File: src/rtl/uart_rx_if.sv
// Byte-side and line-side signals of the 8N1 UART receiver.
// The slave modport is the receiver; the master modport is the line driver / byte consumer.
interface uart_rx_if;
  logic       rx;
  logic [7:0] data;
  logic       rx_valid;
  logic       frame_err;
  logic       busy;

  modport master (
    output rx,
    input  data,
    input  rx_valid,
    input  frame_err,
    input  busy
  );

  modport slave (
    input  rx,
    output data,
    output rx_valid,
    output frame_err,
    output busy
  );
endinterface

File: src/rtl/uart_rx.sv
// 8N1 UART receiver: 2-flop synchroniser, mid-bit sampling from a clock-divided
// bit timer, LSB-first deserialisation, one-cycle rx_valid / frame_err pulses.
module uart_rx #(
  parameter int unsigned BAUD_RATE   = 115_200,
  parameter int unsigned CLOCK_SPEED = 50_000_000
) (
  input logic     clk,
  input logic     rst,
  uart_rx_if.slave bus
);

  localparam int unsigned BAUD_WIDTH = CLOCK_SPEED / BAUD_RATE;
  localparam int unsigned HALF_WIDTH = BAUD_WIDTH / 2;
  localparam int unsigned CW         = $clog2(BAUD_WIDTH);

  localparam logic [CW-1:0] BAUD_LAST = CW'(BAUD_WIDTH - 1);
  localparam logic [CW-1:0] HALF_LAST = CW'(HALF_WIDTH - 1);

  typedef enum logic [2:0] {
    IDLE,
    START,
    DATA,
    STOP,
    WAIT_HIGH
  } state_t;

  state_t        state;
  logic [1:0]    sync;
  logic          rx_s;
  logic [CW-1:0] cnt;
  logic [2:0]    bit_idx;
  logic [7:0]    shift;
  logic [7:0]    data_q;
  logic          valid_q;
  logic          ferr_q;
  logic          busy_q;

  assign rx_s          = sync[1];
  assign bus.data      = data_q;
  assign bus.rx_valid  = valid_q;
  assign bus.frame_err = ferr_q;
  assign bus.busy      = busy_q;

  // Synchroniser, bit timer, frame FSM and registered outputs.
  // busy is updated on every transition alongside state so it tracks state != IDLE
  // without a combinational decode on the output.
  always_ff @(posedge clk or posedge rst) begin
    if (rst) begin
      sync    <= '1;
      state   <= IDLE;
      cnt     <= '0;
      bit_idx <= '0;
      shift   <= '0;
      data_q  <= '0;
      valid_q <= 1'b0;
      ferr_q  <= 1'b0;
      busy_q  <= 1'b0;
    end else begin
      sync    <= {sync[0], bus.rx};
      valid_q <= 1'b0;
      ferr_q  <= 1'b0;
      case (state)
        IDLE: begin
          if (!rx_s) begin
            state  <= START;
            cnt    <= '0;
            busy_q <= 1'b1;
          end
        end
        START: begin
          if (cnt == HALF_LAST) begin
            cnt     <= '0;
            bit_idx <= '0;
            if (!rx_s) begin
              state <= DATA;
            end else begin
              state  <= IDLE;
              busy_q <= 1'b0;
            end
          end else begin
            cnt <= cnt + 1'b1;
          end
        end
        DATA: begin
          if (cnt == BAUD_LAST) begin
            cnt            <= '0;
            shift[bit_idx] <= rx_s;
            if (bit_idx == 3'd7) begin
              state <= STOP;
            end else begin
              bit_idx <= bit_idx + 1'b1;
            end
          end else begin
            cnt <= cnt + 1'b1;
          end
        end
        STOP: begin
          if (cnt == BAUD_LAST) begin
            cnt <= '0;
            if (rx_s) begin
              data_q  <= shift;
              valid_q <= 1'b1;
              state   <= IDLE;
              busy_q  <= 1'b0;
            end else begin
              ferr_q <= 1'b1;
              state  <= WAIT_HIGH;
            end
          end else begin
            cnt <= cnt + 1'b1;
          end
        end
        WAIT_HIGH: begin
          if (rx_s) begin
            state  <= IDLE;
            busy_q <= 1'b0;
          end
        end
        default: begin
          state  <= IDLE;
          busy_q <= 1'b0;
        end
      endcase
    end
  end

endmodule
File: src/flat_wrapper.sv
// flat-port wrapper written by rule: the top's interface ports become plain ports
module uart_rx_flat 
#(
  parameter int unsigned BAUD_RATE   = 115_200,
  parameter int unsigned CLOCK_SPEED = 50_000_000
)
  (clk, rst, bus_rx, bus_data, bus_rx_valid, bus_frame_err, bus_busy);
  uart_rx_if bus_i ();
  input logic clk;
  input logic rst;
  input wire logic [$bits(bus_i.rx)-1:0] bus_rx;
  output wire logic [$bits(bus_i.data)-1:0] bus_data;
  output wire logic [$bits(bus_i.rx_valid)-1:0] bus_rx_valid;
  output wire logic [$bits(bus_i.frame_err)-1:0] bus_frame_err;
  output wire logic [$bits(bus_i.busy)-1:0] bus_busy;
  assign bus_i.rx = bus_rx;
  assign bus_data = bus_i.data;
  assign bus_rx_valid = bus_i.rx_valid;
  assign bus_frame_err = bus_i.frame_err;
  assign bus_busy = bus_i.busy;
  uart_rx #(.BAUD_RATE(BAUD_RATE), .CLOCK_SPEED(CLOCK_SPEED)) u_core (.clk(clk), .rst(rst), .bus(bus_i));
endmodule
File: config.mk
export PLATFORM = ihp-sg13g2
export DESIGN_NAME = uart_rx_flat
export DESIGN_NICKNAME = d
export VERILOG_FILES = /design/src/rtl/uart_rx_if.sv /design/src/rtl/uart_rx.sv /design/src/flat_wrapper.sv
export SDC_FILE = /design/constraint.sdc
export NUM_CORES = 1
export LEC_CHECK = 0
export ABC_AREA = 1
export BUFFER_PORTS_ARGS = -buffer_cell sg13g2_buf_2
export CAP_MARGIN = 20
export CELL_PAD_IN_SITES_DETAIL_PLACEMENT = 1
export CELL_PAD_IN_SITES_GLOBAL_PLACEMENT = 2
export CORE_ASPECT_RATIO = 0.75
export CORE_UTILIZATION = 25
export DETAILED_ROUTE_END_ITERATION = 7
export MAX_ROUTING_LAYER = Metal4
export PLACE_DENSITY_LB_ADDON = 0.1
export SLEW_MARGIN = 30
export SYNTH_ARGS = -nofsm -noshare
export SYNTH_HDL_FRONTEND = slang
export SYNTH_SLANG_ARGS = --single-unit
File: constraint.sdc
create_clock -name clk -period 1.5 [get_ports clk]
set_input_delay 0.225 -clock clk [delete_from_list [all_inputs] [get_ports clk]]
set_output_delay 0.225 -clock clk [all_outputs]
set_load 0.01 [all_outputs]
==> impl_metrics.xml, run 1 <==
<?xml version="1.0" encoding="UTF-8"?>
<metrics>
  <group name="final_layout">
    <metric name="design.final.nets" unit="">238</metric>
    <metric name="antenna_cells_inserted" unit="">0</metric>
    <metric name="layout-drive-gt1-share" unit="">0.160</metric>
    <metric name="post-route-util" unit="">0.286</metric>
    <metric name="area_of_the_multi_input_gates" unit="µm²">1280</metric>
    <metric name="finalNonFillerCells" unit="">237</metric>
    <metric name="layout-area-overhead-vs-synth" unit="%">8.59</metric>
    <metric name="final_design_area_no_fill" unit="µm²">3550</metric>
    <metric name="filler_cell_count" unit="">927</metric>
    <metric name="seq_area" unit="µm²">1760</metric>
  </group>
  <group name="place">
    <metric name="detailed_place_hpwl" unit="µm">4920</metric>
    <metric name="detailed_place.area" unit="µm²">3400</metric>
    <metric name="weighted_congestion_reported_at_the_end_of_routability_driven_placement" unit="">0.563</metric>
    <metric name="io_buffer_count" unit="">13</metric>
    <metric name="place_ws" unit="ns">0.207</metric>
    <metric name="place_inst" unit="">224</metric>
  </group>
  <group name="clock_tree">
    <metric name="cts.repair.resized" unit="">0</metric>
    <metric name="cts-root-to-sink-buffers" unit="">2</metric>
    <metric name="worstSkewPairLatency" unit="ns">0.23</metric>
    <metric name="cts-root-buf" unit="">buf_4</metric>
    <metric name="post_cts_hold_buffer_count" unit="">0</metric>
    <metric name="clk_pin_slew" unit="ns">0.04</metric>
    <metric name="cts-buffers-inserted" unit="">9</metric>
    <metric name="tritoncts" unit="">done</metric>
    <metric name="post_cts.repair.setup_buffers" unit="">0</metric>
    <metric name="cts_sinks" unit="">36</metric>
    <metric name="htree_num_levels" unit="">3</metric>
  </group>
  <group name="route">
    <metric name="drt_wl_total" unit="µm">6330</metric>
    <metric name="detailedRoute.firstIterationViolations" unit="">41</metric>
    <metric name="vias" unit="">1404</metric>
    <metric name="route.antenna.remaining_nets" unit="">0</metric>
    <metric name="viasPerCell" unit="">5.92</metric>
    <metric name="drt_first_pass_iters" unit="">4</metric>
    <metric name="routedWlPerCell" unit="µm">26.7</metric>
    <metric name="drt_drc_violations_left" unit="">0</metric>
  </group>
  <group name="global_route">
    <metric name="grt_pass1_wl" unit="µm">10100</metric>
    <metric name="grt_max_degree" unit="">9</metric>
    <metric name="grt_pass1_vias" unit="">1581</metric>
    <metric name="groute.usage.overall" unit="">0.0577</metric>
    <metric name="antenna_found_initial" unit="">0</metric>
    <metric name="globalRoute.totalOverflow" unit="">0</metric>
  </group>
  <group name="synthesis">
    <metric name="netlist.area_leader.share" unit="">0.539</metric>
    <metric name="post_synth_num_cell_types" unit="">25</metric>
    <metric name="seq_area_frac_synth" unit="">0.539</metric>
    <metric name="synthesis.area_per_instance" unit="µm²">16.0</metric>
    <metric name="netlist_top_cells_count" unit="">nand2_1 (44), dfrbpq_1 (36), inv_1 (26)</metric>
    <metric name="yosysWarnings" unit="">1</metric>
    <metric name="synth_fp_nets" unit="">207</metric>
    <metric name="dominantRegCellSynth" unit="">dfrbpq_1</metric>
    <metric name="yosys_register_bits" unit="">36</metric>
    <metric name="synth.most_common_cell" unit="">nand2_1</metric>
    <metric name="synthesis.instances" unit="">204</metric>
    <metric name="synth_area_leaders" unit="">dfrbpq_1 (54%), nand2_1 (9.8%), mux2_1 (4.4%)</metric>
    <metric name="post-synth-top-area-cell" unit="">dfrbpq_1</metric>
    <metric name="post_synth_instance_area" unit="µm²">3270</metric>
  </group>
  <group name="timing">
    <metric name="postLayoutSetupSlackWorst" unit="ns">0.223</metric>
    <metric name="fanout_violations" unit="">0</metric>
    <metric name="maxSlewViolCount" unit="">0</metric>
    <metric name="grt_setup_unrepaired" unit="">no</metric>
    <metric name="timing.slew.headroom" unit="">0.886</metric>
    <metric name="worstMarginPinSlew" unit="ns">0.285</metric>
    <metric name="final-hold-violation-count" unit="">0</metric>
    <metric name="timing.final.crit_share" unit="">0.852</metric>
    <metric name="final.min_clock_period" unit="ns">1.28</metric>
    <metric name="largest_clock_skew_in_the_final_design" unit="ns">0.0102</metric>
    <metric name="fin_setup_tns" unit="ns">0</metric>
    <metric name="number_of_failing_setup_endpoints_in_the_final_timing_report" unit="">0</metric>
    <metric name="maxClockFrequency" unit="MHz">783</metric>
  </group>
  <group name="setup_path">
    <metric name="worst_r2r_path_depth" unit="">6</metric>
    <metric name="critPathArrivalTime" unit="ns">1.38</metric>
    <metric name="cp-end-kind" unit="">flop</metric>
    <metric name="critPathLaunchType" unit="">flop</metric>
    <metric name="worstPathCellList" unit="">nor2_1 -&gt; nand3_1 -&gt; inv_1 -&gt; nand2_1 -&gt; buf_1 -&gt; mux2_1</metric>
    <metric name="crit_required" unit="ns">1.60</metric>
    <metric name="timing.setup.critical_path_class" unit="">reg -&gt; reg</metric>
    <metric name="critPathMaxFanout" unit="">6</metric>
    <metric name="max_stage_delay" unit="ns">0.29</metric>
    <metric name="timing.critical_path.slowest_stage_cell" unit="">nand3_1</metric>
  </group>
  <group name="worst_hold_path">
    <metric name="holdCritPathClass" unit="">in -&gt; reg</metric>
    <metric name="holdPathStages" unit="">2</metric>
  </group>
  <group name="power_and_ir_drop">
    <metric name="powerDensity" unit="nW/µm²">716</metric>
    <metric name="max-vdd-ir-drop" unit="mV">4.74</metric>
    <metric name="leakage" unit="nW">545</metric>
  </group>
  <group name="floorplanning">
    <metric name="num_rows" unit="">25</metric>
    <metric name="core-area" unit="µm²">12400</metric>
    <metric name="die_w" unit="µm">167</metric>
    <metric name="die_area" unit="µm²">22400</metric>
    <metric name="initial_core_util" unit="">0.263</metric>
    <metric name="chipHeight" unit="µm">134</metric>
    <metric name="ioPinCount" unit="">14</metric>
    <metric name="tap-cell-count" unit="">0</metric>
  </group>
  <group name="flow_run">
    <metric name="timing.max_cap.violations" unit="">0</metric>
  </group>
  <group name="outcome">
    <metric name="outcome" unit="">finished clean</metric>
  </group>
</metrics>
## power by group
group | internal, W | total [W] | switching, W
clock | 0.000228 | 0.000473 | 0.000245
combinational | 0.000199 | 0.000564 | 0.000365
sequential | 0.00144 | 0.00151 | 0.0000651
total | 0.00187 | 0.00254 | 0.000674
## layer usage
layer / vias up / wire [µm] / global-route usage
Metal5: - / 0 / -
Metal4: 0 / 13 / 0
Metal3: 8 / 3330 / 0.0762
Metal2: 644 / 2980 / 0.0900
Metal1: 752 / - / -
## worst max-delay path, delay by kind of cell, from the launching register on
family / cells / cell delay (ns)
buffers and inverters: 2 / 0.26
multiplexers: 1 / 0.16
AND/OR/NAND/NOR: 3 / 0.53
flip-flops: 1 / 0.20
## cell type report
type	count	area share
timing repair buffer	25	0.0592
clock buffer	9	0.0368
inverter	27	0.0419
clock inverter	4	0.00613
sequential	36	0.496
multi-input combinational	136	0.360
## layout by cell type, fill, tap and decap left out, types with 6 or more instances in the layout
| cell | n |
|---|---|
| dfrbpq_1 | 36 |
| mux2_1 | 8 |
| nor3_1 | 6 |
| buf_4 | 9 |
| nand2_1 | 44 |
| nand3_1 | 14 |
| buf_2 | 16 |
| buf_1 | 9 |
| inv_1 | 30 |
| nor2_1 | 13 |
| o21ai_1 | 13 |
| nand4_1 | 8 |
## worst paths after layout
path,from,end,slack [ns]
max,u_core.cnt[2]$_DFFE_PP0P_,u_core.bus.data[4]$_DFFE_PP0P_,0.22
min,bus_rx,u_core.sync[0]$_DFF_PP1_,0.10
max reg2reg,u_core.cnt[2]$_DFFE_PP0P_,u_core.bus.data[4]$_DFFE_PP0P_,0.22
min reg2reg,u_core.sync[0]$_DFF_PP1_,u_core.sync[1]$_DFF_PP1_,0.20
max in group asynchronous,rst,u_core.bit_idx[1]$_DFFE_PP0P_,0.76
min in group asynchronous,rst,u_core.cnt[7]$_DFFE_PP0P_,0.36
## registers in the layout (all words and copies together), names as in the netlist
signal	flops
u_core.bit_idx	3
u_core.bus.busy	1
u_core.bus.data	8
u_core.bus.frame_err	1
u_core.bus.rx_valid	1
u_core.cnt	9
u_core.shift	8
u_core.state	3
u_core.sync	2
## cell families (layout without fill, tap and decap cells)
| family | after synthesis | in the layout | synth area share |
|---|---|---|---|
| flip-flops | 36 | 36 | 0.539 |
| multiplexers | 8 | 8 | 0.0443 |
| AO/OA/AOI/OAI | 18 | 18 | 0.0532 |
| buffers and inverters | 32 | 65 | 0.0704 |
| AND/OR/NAND/NOR | 108 | 108 | 0.284 |
| XOR/XNOR | 2 | 2 | 0.00887 |
## through the flow
stage	hold slack, ns	total power (W)
5_1_grt	0.0774	0.00270
3_3_place_gp	0.187	0.00209
3_5_place_dp	0.188	0.00210
2_1_floorplan	0.184	0.00194
4_1_cts	0.0868	0.00258
6_report	0.101	0.00254
Note: power is estimated with default switching activity, not from simulation.
==> run 2, diff against run 1 <==
--- a/config.mk
+++ b/config.mk
@@ -15,6 +15,7 @@
 export DETAILED_ROUTE_END_ITERATION = 7
 export MAX_ROUTING_LAYER = Metal4
 export PLACE_DENSITY_LB_ADDON = 0.1
+export REMOVE_ABC_BUFFERS = 1
 export SLEW_MARGIN = 30
 export SYNTH_ARGS = -nofsm -noshare
 export SYNTH_HDL_FRONTEND = slang
==> impl_metrics.xml, run 2 (synthesis results as in run 1) <==
<?xml version="1.0" encoding="UTF-8"?>
<metrics>
  <group name="setup_path">
    <metric name="timing.critical_path.slowest_stage_cell" unit="">dfrbpq_1</metric>
    <metric name="max_stage_delay" unit="ns">0.26</metric>
    <metric name="timing.setup.critical_path_class" unit="">reg -&gt; reg</metric>
    <metric name="cp-end-kind" unit="">flop</metric>
    <metric name="worstPathCellList" unit="">nand2_2 -&gt; nor2_2 -&gt; nand3_1 -&gt; buf_1 -&gt; nor3_2 -&gt; nand3_1 -&gt; nand2_1 -&gt; nand2_1</metric>
    <metric name="crit_required" unit="ns">1.60</metric>
    <metric name="critPathMaxFanout" unit="">7</metric>
    <metric name="critPathLaunchType" unit="">flop</metric>
    <metric name="critPathArrivalTime" unit="ns">1.38</metric>
  </group>
  <group name="timing">
    <metric name="postLayoutSetupSlackWorst" unit="ns">0.227</metric>
    <metric name="final-hold-violation-count" unit="">0</metric>
    <metric name="maxSlewViolCount" unit="">0</metric>
    <metric name="largest_clock_skew_in_the_final_design" unit="ns">0.00548</metric>
    <metric name="timing.slew.headroom" unit="">0.894</metric>
    <metric name="fin_setup_tns" unit="ns">0</metric>
    <metric name="fanout_violations" unit="">0</metric>
    <metric name="worstMarginPinSlew" unit="ns">0.266</metric>
    <metric name="timing.final.crit_share" unit="">0.849</metric>
    <metric name="number_of_failing_setup_endpoints_in_the_final_timing_report" unit="">0</metric>
    <metric name="final.min_clock_period" unit="ns">1.27</metric>
    <metric name="maxClockFrequency" unit="MHz">786</metric>
    <metric name="grt_setup_unrepaired" unit="">no</metric>
  </group>
  <group name="route">
    <metric name="vias" unit="">1387</metric>
    <metric name="wirelength_metal2" unit="µm">2860</metric>
    <metric name="viasPerCell" unit="">5.93</metric>
    <metric name="drt_wl_total" unit="µm">5950</metric>
    <metric name="route.antenna.remaining_nets" unit="">0</metric>
    <metric name="dr_wl_metal3" unit="µm">3070</metric>
    <metric name="drt_first_pass_iters" unit="">2</metric>
    <metric name="wl_metal4" unit="µm">16</metric>
    <metric name="detailedRoute.firstIterationViolations" unit="">26</metric>
    <metric name="routedWlPerCell" unit="µm">25.4</metric>
    <metric name="drt_drc_violations_left" unit="">0</metric>
  </group>
  <group name="global_route">
    <metric name="use_metal3" unit="">0.0724</metric>
    <metric name="grt_pass1_vias" unit="">1531</metric>
    <metric name="gr-usage-metal4" unit="">0</metric>
    <metric name="grt_pass1_wl" unit="µm">9630</metric>
    <metric name="groute.usage.overall" unit="">0.0546</metric>
    <metric name="antenna_found_initial" unit="">0</metric>
    <metric name="grt_max_degree" unit="">9</metric>
    <metric name="globalRoute.totalOverflow" unit="">0</metric>
    <metric name="grt_use_metal2" unit="">0.0850</metric>
    <metric name="globalRoute.busiestLayer" unit="">Metal2</metric>
  </group>
  <group name="clock_tree">
    <metric name="cts-root-buf" unit="">buf_4</metric>
    <metric name="worstSkewPairLatency" unit="ns">0.22</metric>
    <metric name="cts-buffers-inserted" unit="">9</metric>
    <metric name="tritoncts" unit="">done</metric>
    <metric name="cts-root-to-sink-buffers" unit="">2</metric>
    <metric name="post_cts_hold_buffer_count" unit="">0</metric>
    <metric name="clk_pin_slew" unit="ns">0.04</metric>
    <metric name="htree_num_levels" unit="">3</metric>
    <metric name="cts.repair.resized" unit="">0</metric>
    <metric name="post_cts.repair.setup_buffers" unit="">0</metric>
    <metric name="cts_sinks" unit="">36</metric>
  </group>
  <group name="final_layout">
    <metric name="layout-drive-gt1-share" unit="">0.158</metric>
    <metric name="layout.cells.most_common" unit="">nand2_1</metric>
    <metric name="largest_register_ffs" unit="">9</metric>
    <metric name="antenna_cells_inserted" unit="">0</metric>
    <metric name="registers.top_by_ff_count" unit="">u_core.cnt</metric>
    <metric name="filler_cell_count" unit="">929</metric>
    <metric name="mostFrequentLayoutCells" unit="">nand2_1 (44), dfrbpq_1 (36), inv_1 (30)</metric>
    <metric name="layout-area-overhead-vs-synth" unit="%">7.87</metric>
    <metric name="design.final.nets" unit="">235</metric>
  </group>
  <group name="worst_hold_path">
    <metric name="holdCritPathClass" unit="">in -&gt; reg</metric>
  </group>
  <group name="power_and_ir_drop">
    <metric name="overall_power_after_layout" unit="W">0.00253</metric>
    <metric name="leakage" unit="nW">544</metric>
    <metric name="max-vdd-ir-drop" unit="mV">4.11</metric>
    <metric name="powerDensity" unit="nW/µm²">717</metric>
  </group>
  <group name="floorplanning">
    <metric name="chipHeight" unit="µm">134</metric>
    <metric name="tap-cell-count" unit="">0</metric>
    <metric name="ioPinCount" unit="">14</metric>
    <metric name="die_w" unit="µm">167</metric>
    <metric name="core-area" unit="µm²">12400</metric>
    <metric name="num_rows" unit="">25</metric>
    <metric name="die_area" unit="µm²">22400</metric>
    <metric name="initial_core_util" unit="">0.263</metric>
  </group>
  <group name="place">
    <metric name="detailed_place_hpwl" unit="µm">4590</metric>
    <metric name="weighted_congestion_reported_at_the_end_of_routability_driven_placement" unit="">0.563</metric>
    <metric name="io_buffer_count" unit="">13</metric>
    <metric name="place_ws" unit="ns">0.244</metric>
  </group>
  <group name="outcome">
    <metric name="outcome" unit="">finished clean</metric>
  </group>
  <group name="flow_run">
    <metric name="timing.max_cap.violations" unit="">0</metric>
  </group>
</metrics>
## run 2: changes by cell type in the layout (fill, tap and decap cells not counted)
cell   previous run  this run
buf_1             9         7
buf_2            16        15
## run 2: through the flow
stage	cell area (µm²)	utilization	hold WS [ns]	std cells
after floorplan	3190	-	0.184	199
after global placement	3380	0.272	0.190	221
after detailed placement	3380	0.272	0.190	221
after CTS	3530	0.284	0.0948	234
after global routing	3530	0.284	0.0827	234
final	3530	0.284	0.111	234
## run 2: worst paths after layout
check	from	slack (ns)	cells past startpoint	to
min in group asynchronous	rst	0.38	2	u_core.bus.data[2]$_DFFE_PP0P_
max reg2reg	u_core.cnt[0]$_DFFE_PP0P_	0.23	8	u_core.shift[5]$_DFFE_PP0P_
max in group asynchronous	rst	0.77	4	u_core.state[1]$_DFFE_PP0P_
max	u_core.cnt[0]$_DFFE_PP0P_	0.23	8	u_core.shift[5]$_DFFE_PP0P_
min	bus_rx	0.11	2	u_core.sync[0]$_DFF_PP1_
min reg2reg	u_core.sync[0]$_DFF_PP1_	0.20	0	u_core.sync[1]$_DFF_PP1_
## run 2: power breakdown
part | switching (W) | internal, W
Clock | 0.000233 | 0.000228
Combinational | 0.000359 | 0.000198
Sequential | 0.0000705 | 0.00144
## run 2: area by class of cell
class / count / area (µm²) / share of cell area
Multi-Input combinational cell: 136 / 1280 / 0.362
Timing Repair Buffer: 22 / 187 / 0.0529
Inverter: 27 / 149 / 0.0421
Clock buffer: 9 / 131 / 0.0370
Clock inverter: 4 / 21.8 / 0.00617
Sequential cell: 36 / 1760 / 0.499
## run 2: per-layer routing
metal,vias up,part of all wire
Metal5,-,0
Metal4,0,0.0027
Metal3,4,0.52
Metal2,633,0.48
Metal1,750,-
## run 2: critical path, delay by kind of cell, from the launching register on
| family | cells | cell delay, ns |
|---|---|---|
| DFF | 1 | 0.26 |
| and+or+nand+nor | 7 | 0.72 |
| buffers and inverters | 1 | 0.17 |
==> run 3, diff against run 2 <==
--- a/config.mk
+++ b/config.mk
@@ -5,7 +5,7 @@
 export SDC_FILE = /design/constraint.sdc
 export NUM_CORES = 1
 export LEC_CHECK = 0
-export ABC_AREA = 1
+export ABC_AREA = 0
 export BUFFER_PORTS_ARGS = -buffer_cell sg13g2_buf_2
 export CAP_MARGIN = 20
 export CELL_PAD_IN_SITES_DETAIL_PLACEMENT = 1
==> constraint.sdc (replaced) <==
create_clock -name clk -period 1.3 [get_ports clk]
set_input_delay 0.195 -clock clk [delete_from_list [all_inputs] [get_ports clk]]
set_output_delay 0.195 -clock clk [all_outputs]
set_load 0.01 [all_outputs]
==> impl_metrics.xml, run 3 <==
<?xml version="1.0" encoding="UTF-8"?>
<metrics>
  <group name="global_route">
    <metric name="grt_pass1_wl" unit="µm">11200</metric>
    <metric name="globalRoute.totalOverflow" unit="">0</metric>
    <metric name="grt_max_degree" unit="">9</metric>
    <metric name="antenna_found_initial" unit="">0</metric>
    <metric name="groute.usage.overall" unit="">0.0623</metric>
    <metric name="gr-usage-metal4" unit="">0</metric>
    <metric name="globalRoute.busiestLayer" unit="">Metal2</metric>
    <metric name="use_metal3" unit="">0.0800</metric>
    <metric name="grt_pass1_vias" unit="">1716</metric>
    <metric name="grt_use_metal2" unit="">0.101</metric>
  </group>
  <group name="route">
    <metric name="viasPerCell" unit="">6.51</metric>
    <metric name="route.antenna.remaining_nets" unit="">0</metric>
    <metric name="drt_first_pass_iters" unit="">4</metric>
    <metric name="vias" unit="">1504</metric>
    <metric name="detailedRoute.firstIterationViolations" unit="">44</metric>
    <metric name="routedWlPerCell" unit="µm">30.1</metric>
    <metric name="drt_wl_total" unit="µm">6940</metric>
    <metric name="drt_drc_violations_left" unit="">0</metric>
  </group>
  <group name="place">
    <metric name="weighted_congestion_reported_at_the_end_of_routability_driven_placement" unit="">0.559</metric>
    <metric name="io_buffer_count" unit="">13</metric>
    <metric name="place_ws" unit="ns">0.0315</metric>
    <metric name="detailed_place_hpwl" unit="µm">5320</metric>
  </group>
  <group name="final_layout">
    <metric name="design.final.nets" unit="">232</metric>
    <metric name="layout.cells.most_common" unit="">dfrbpq_1</metric>
    <metric name="post-route-util" unit="">0.289</metric>
    <metric name="antenna_cells_inserted" unit="">0</metric>
    <metric name="registers.top_by_ff_count" unit="">u_core.cnt</metric>
    <metric name="mostFrequentLayoutCells" unit="">dfrbpq_1 (36), buf_1 (25), inv_1 (17)</metric>
    <metric name="filler_cell_count" unit="">954</metric>
    <metric name="seq_area" unit="µm²">1760</metric>
    <metric name="layout-area-overhead-vs-synth" unit="%">13.5</metric>
    <metric name="area_of_the_multi_input_gates" unit="µm²">1450</metric>
    <metric name="largest_register_ffs" unit="">9</metric>
    <metric name="layout-drive-gt1-share" unit="">0.147</metric>
  </group>
  <group name="timing">
    <metric name="maxSlewViolCount" unit="">0</metric>
    <metric name="final.min_clock_period" unit="ns">1.20</metric>
    <metric name="maxClockFrequency" unit="MHz">832</metric>
    <metric name="hold-worst-slack" unit="ns">0.0763</metric>
    <metric name="timing.slew.headroom" unit="">0.901</metric>
    <metric name="fanout_violations" unit="">0</metric>
    <metric name="largest_clock_skew_in_the_final_design" unit="ns">0.0170</metric>
    <metric name="postLayoutSetupSlackWorst" unit="ns">0.0974</metric>
    <metric name="final-hold-violation-count" unit="">0</metric>
    <metric name="number_of_failing_setup_endpoints_in_the_final_timing_report" unit="">0</metric>
    <metric name="grt_setup_unrepaired" unit="">no</metric>
    <metric name="timing.final.crit_share" unit="">0.925</metric>
    <metric name="fin_setup_tns" unit="ns">0</metric>
    <metric name="worstMarginPinSlew" unit="ns">0.248</metric>
  </group>
  <group name="flow_run">
    <metric name="timing.max_cap.violations" unit="">0</metric>
  </group>
  <group name="power_and_ir_drop">
    <metric name="powerDensity" unit="nW/µm²">699</metric>
    <metric name="overall_power_after_layout" unit="W">0.00264</metric>
    <metric name="leakage" unit="nW">572</metric>
    <metric name="max-vdd-ir-drop" unit="mV">4.37</metric>
  </group>
  <group name="setup_path">
    <metric name="critPathMaxFanout" unit="">8</metric>
    <metric name="timing.setup.critical_path_class" unit="">reg -&gt; reg</metric>
    <metric name="timing.critical_path.slowest_stage_cell" unit="">nor4_2</metric>
    <metric name="max_stage_delay" unit="ns">0.22</metric>
    <metric name="critPathArrivalTime" unit="ns">1.31</metric>
    <metric name="worstSetupStartpoint" unit="">u_core.cnt[8]$_DFFE_PP0P_</metric>
    <metric name="crit_required" unit="ns">1.41</metric>
    <metric name="cp-end-kind" unit="">flop</metric>
    <metric name="worstPathCellList" unit="">nand3_1 -&gt; nor4_2 -&gt; buf_2 -&gt; nand4_1 -&gt; mux2_1</metric>
    <metric name="timing.rr.start" unit="">u_core.cnt[8]$_DFFE_PP0P_</metric>
    <metric name="critPathLaunchType" unit="">flop</metric>
  </group>
  <group name="synthesis">
    <metric name="dominantRegCellSynth" unit="">dfrbpq_1</metric>
    <metric name="synthesis.instances" unit="">182</metric>
    <metric name="synthesis.area_per_instance" unit="µm²">18.3</metric>
    <metric name="post_synth_instance_area" unit="µm²">3330</metric>
    <metric name="yosysWarnings" unit="">1</metric>
    <metric name="yosys_register_bits" unit="">36</metric>
    <metric name="post_synth_num_cell_types" unit="">29</metric>
    <metric name="post-synth-top-area-cell" unit="">dfrbpq_1</metric>
    <metric name="netlist_top_cells_count" unit="">dfrbpq_1 (36), mux2_1 (16), inv_1 (13)</metric>
    <metric name="seq_area_frac_synth" unit="">0.530</metric>
    <metric name="synth.most_common_cell" unit="">dfrbpq_1</metric>
    <metric name="netlist.area_leader.share" unit="">0.530</metric>
    <metric name="synth_area_leaders" unit="">dfrbpq_1 (53%), mux2_1 (8.7%), xnor2_1 (3.5%)</metric>
  </group>
  <group name="worst_hold_path">
    <metric name="holdCritPathClass" unit="">in -&gt; reg</metric>
    <metric name="critical_hold_path_startpoint" unit="">bus_rx</metric>
  </group>
  <group name="clock_tree">
    <metric name="clk_pin_slew" unit="ns">0.04</metric>
    <metric name="htree_num_levels" unit="">3</metric>
    <metric name="cts-buffers-inserted" unit="">9</metric>
    <metric name="tritoncts" unit="">done</metric>
    <metric name="cts-root-to-sink-buffers" unit="">2</metric>
    <metric name="worstSkewPairLatency" unit="ns">0.23</metric>
    <metric name="cts-root-buf" unit="">buf_4</metric>
    <metric name="cts_sinks" unit="">36</metric>
  </group>
  <group name="floorplanning">
    <metric name="core-area" unit="µm²">13100</metric>
    <metric name="num_rows" unit="">26</metric>
    <metric name="ioPinCount" unit="">14</metric>
    <metric name="initial_core_util" unit="">0.255</metric>
    <metric name="die_area" unit="µm²">22700</metric>
    <metric name="die_w" unit="µm">168</metric>
    <metric name="tap-cell-count" unit="">0</metric>
    <metric name="chipHeight" unit="µm">135</metric>
  </group>
  <group name="outcome">
    <metric name="outcome" unit="">finished clean</metric>
  </group>
</metrics>
## run 3: cell types whose count changed after synthesis, moves of 6 or more
cell     previous run  this run
a21oi_1             2         8
inv_1              26        13
mux2_1              8        16
nand2_1            44         8
nor4_1              0         7
o21ai_1            13         6
xnor2_1             1         8
## run 3: worst max-delay path, delay by kind of cell, from the launching register on
family                 cells  cell delay, ns
and+or+nand+nor            3            0.55
buffers and inverters      1            0.17
DFF                        1            0.21
muxes                      1            0.16
## run 3: final timing paths
kind	end	slack (ns)	cells past startpoint
min in group asynchronous	u_core.shift[1]$_DFFE_PP0P_	0.39	2
max reg2reg	u_core.shift[4]$_DFFE_PP0P_	0.1	5
max in group asynchronous	u_core.cnt[4]$_DFFE_PP0P_	0.61	3
min reg2reg	u_core.sync[1]$_DFF_PP1_	0.20	0
min	u_core.sync[0]$_DFF_PP1_	0.08	2
max	u_core.shift[4]$_DFFE_PP0P_	0.1	5
## run 3: cells by family after synthesis
logic type,synth area share
flops,0.530
buf+inv,0.0414
mux,0.0872
simple gates,0.238
xor+xnor,0.0349
compound gates,0.0692
## run 3: layer usage
metal,up-vias,routed length [µm]
Metal2,717,3370
Metal5,-,0
Metal4,0,71
Metal3,13,3500
Metal1,774,-
## run 3: what timing repair did
item,in CTS,in global routing
gates resized for setup,0,3
endpoints found under the setup margin,1,5
gates cloned,0,0
endpoints found under the hold margin,0,0
setup buffers,0,1
pin swaps,0,1
hold buffers,0,0
## run 3: layout make-up
| cell class | count | area share |
|---|---|---|
| Inverter | 13 | 0.0187 |
| Clock buffer | 9 | 0.0346 |
| Multi-Input combinational cell | 127 | 0.384 |
| Clock inverter | 4 | 0.00576 |
| Timing Repair Buffer | 42 | 0.0903 |
| Sequential cell | 36 | 0.467 |
## run 3: through the flow
| step | area (µm²) | std cells |
|---|---|---|
| after floorplan | 3260 | 176 |
| after global placement | 3590 | 217 |
| after detailed placement | 3590 | 217 |
| after CTS | 3740 | 230 |
| after global routing | 3780 | 231 |
| final | 3780 | 231 |
## run 3: power breakdown
part,total (W),switching [W],internal [W]
combinational,0.000402,0.000239,0.000163
sequential,0.00169,0.0000567,0.00164
clock,0.000546,0.000282,0.000263
total,0.00264,0.000578,0.00206
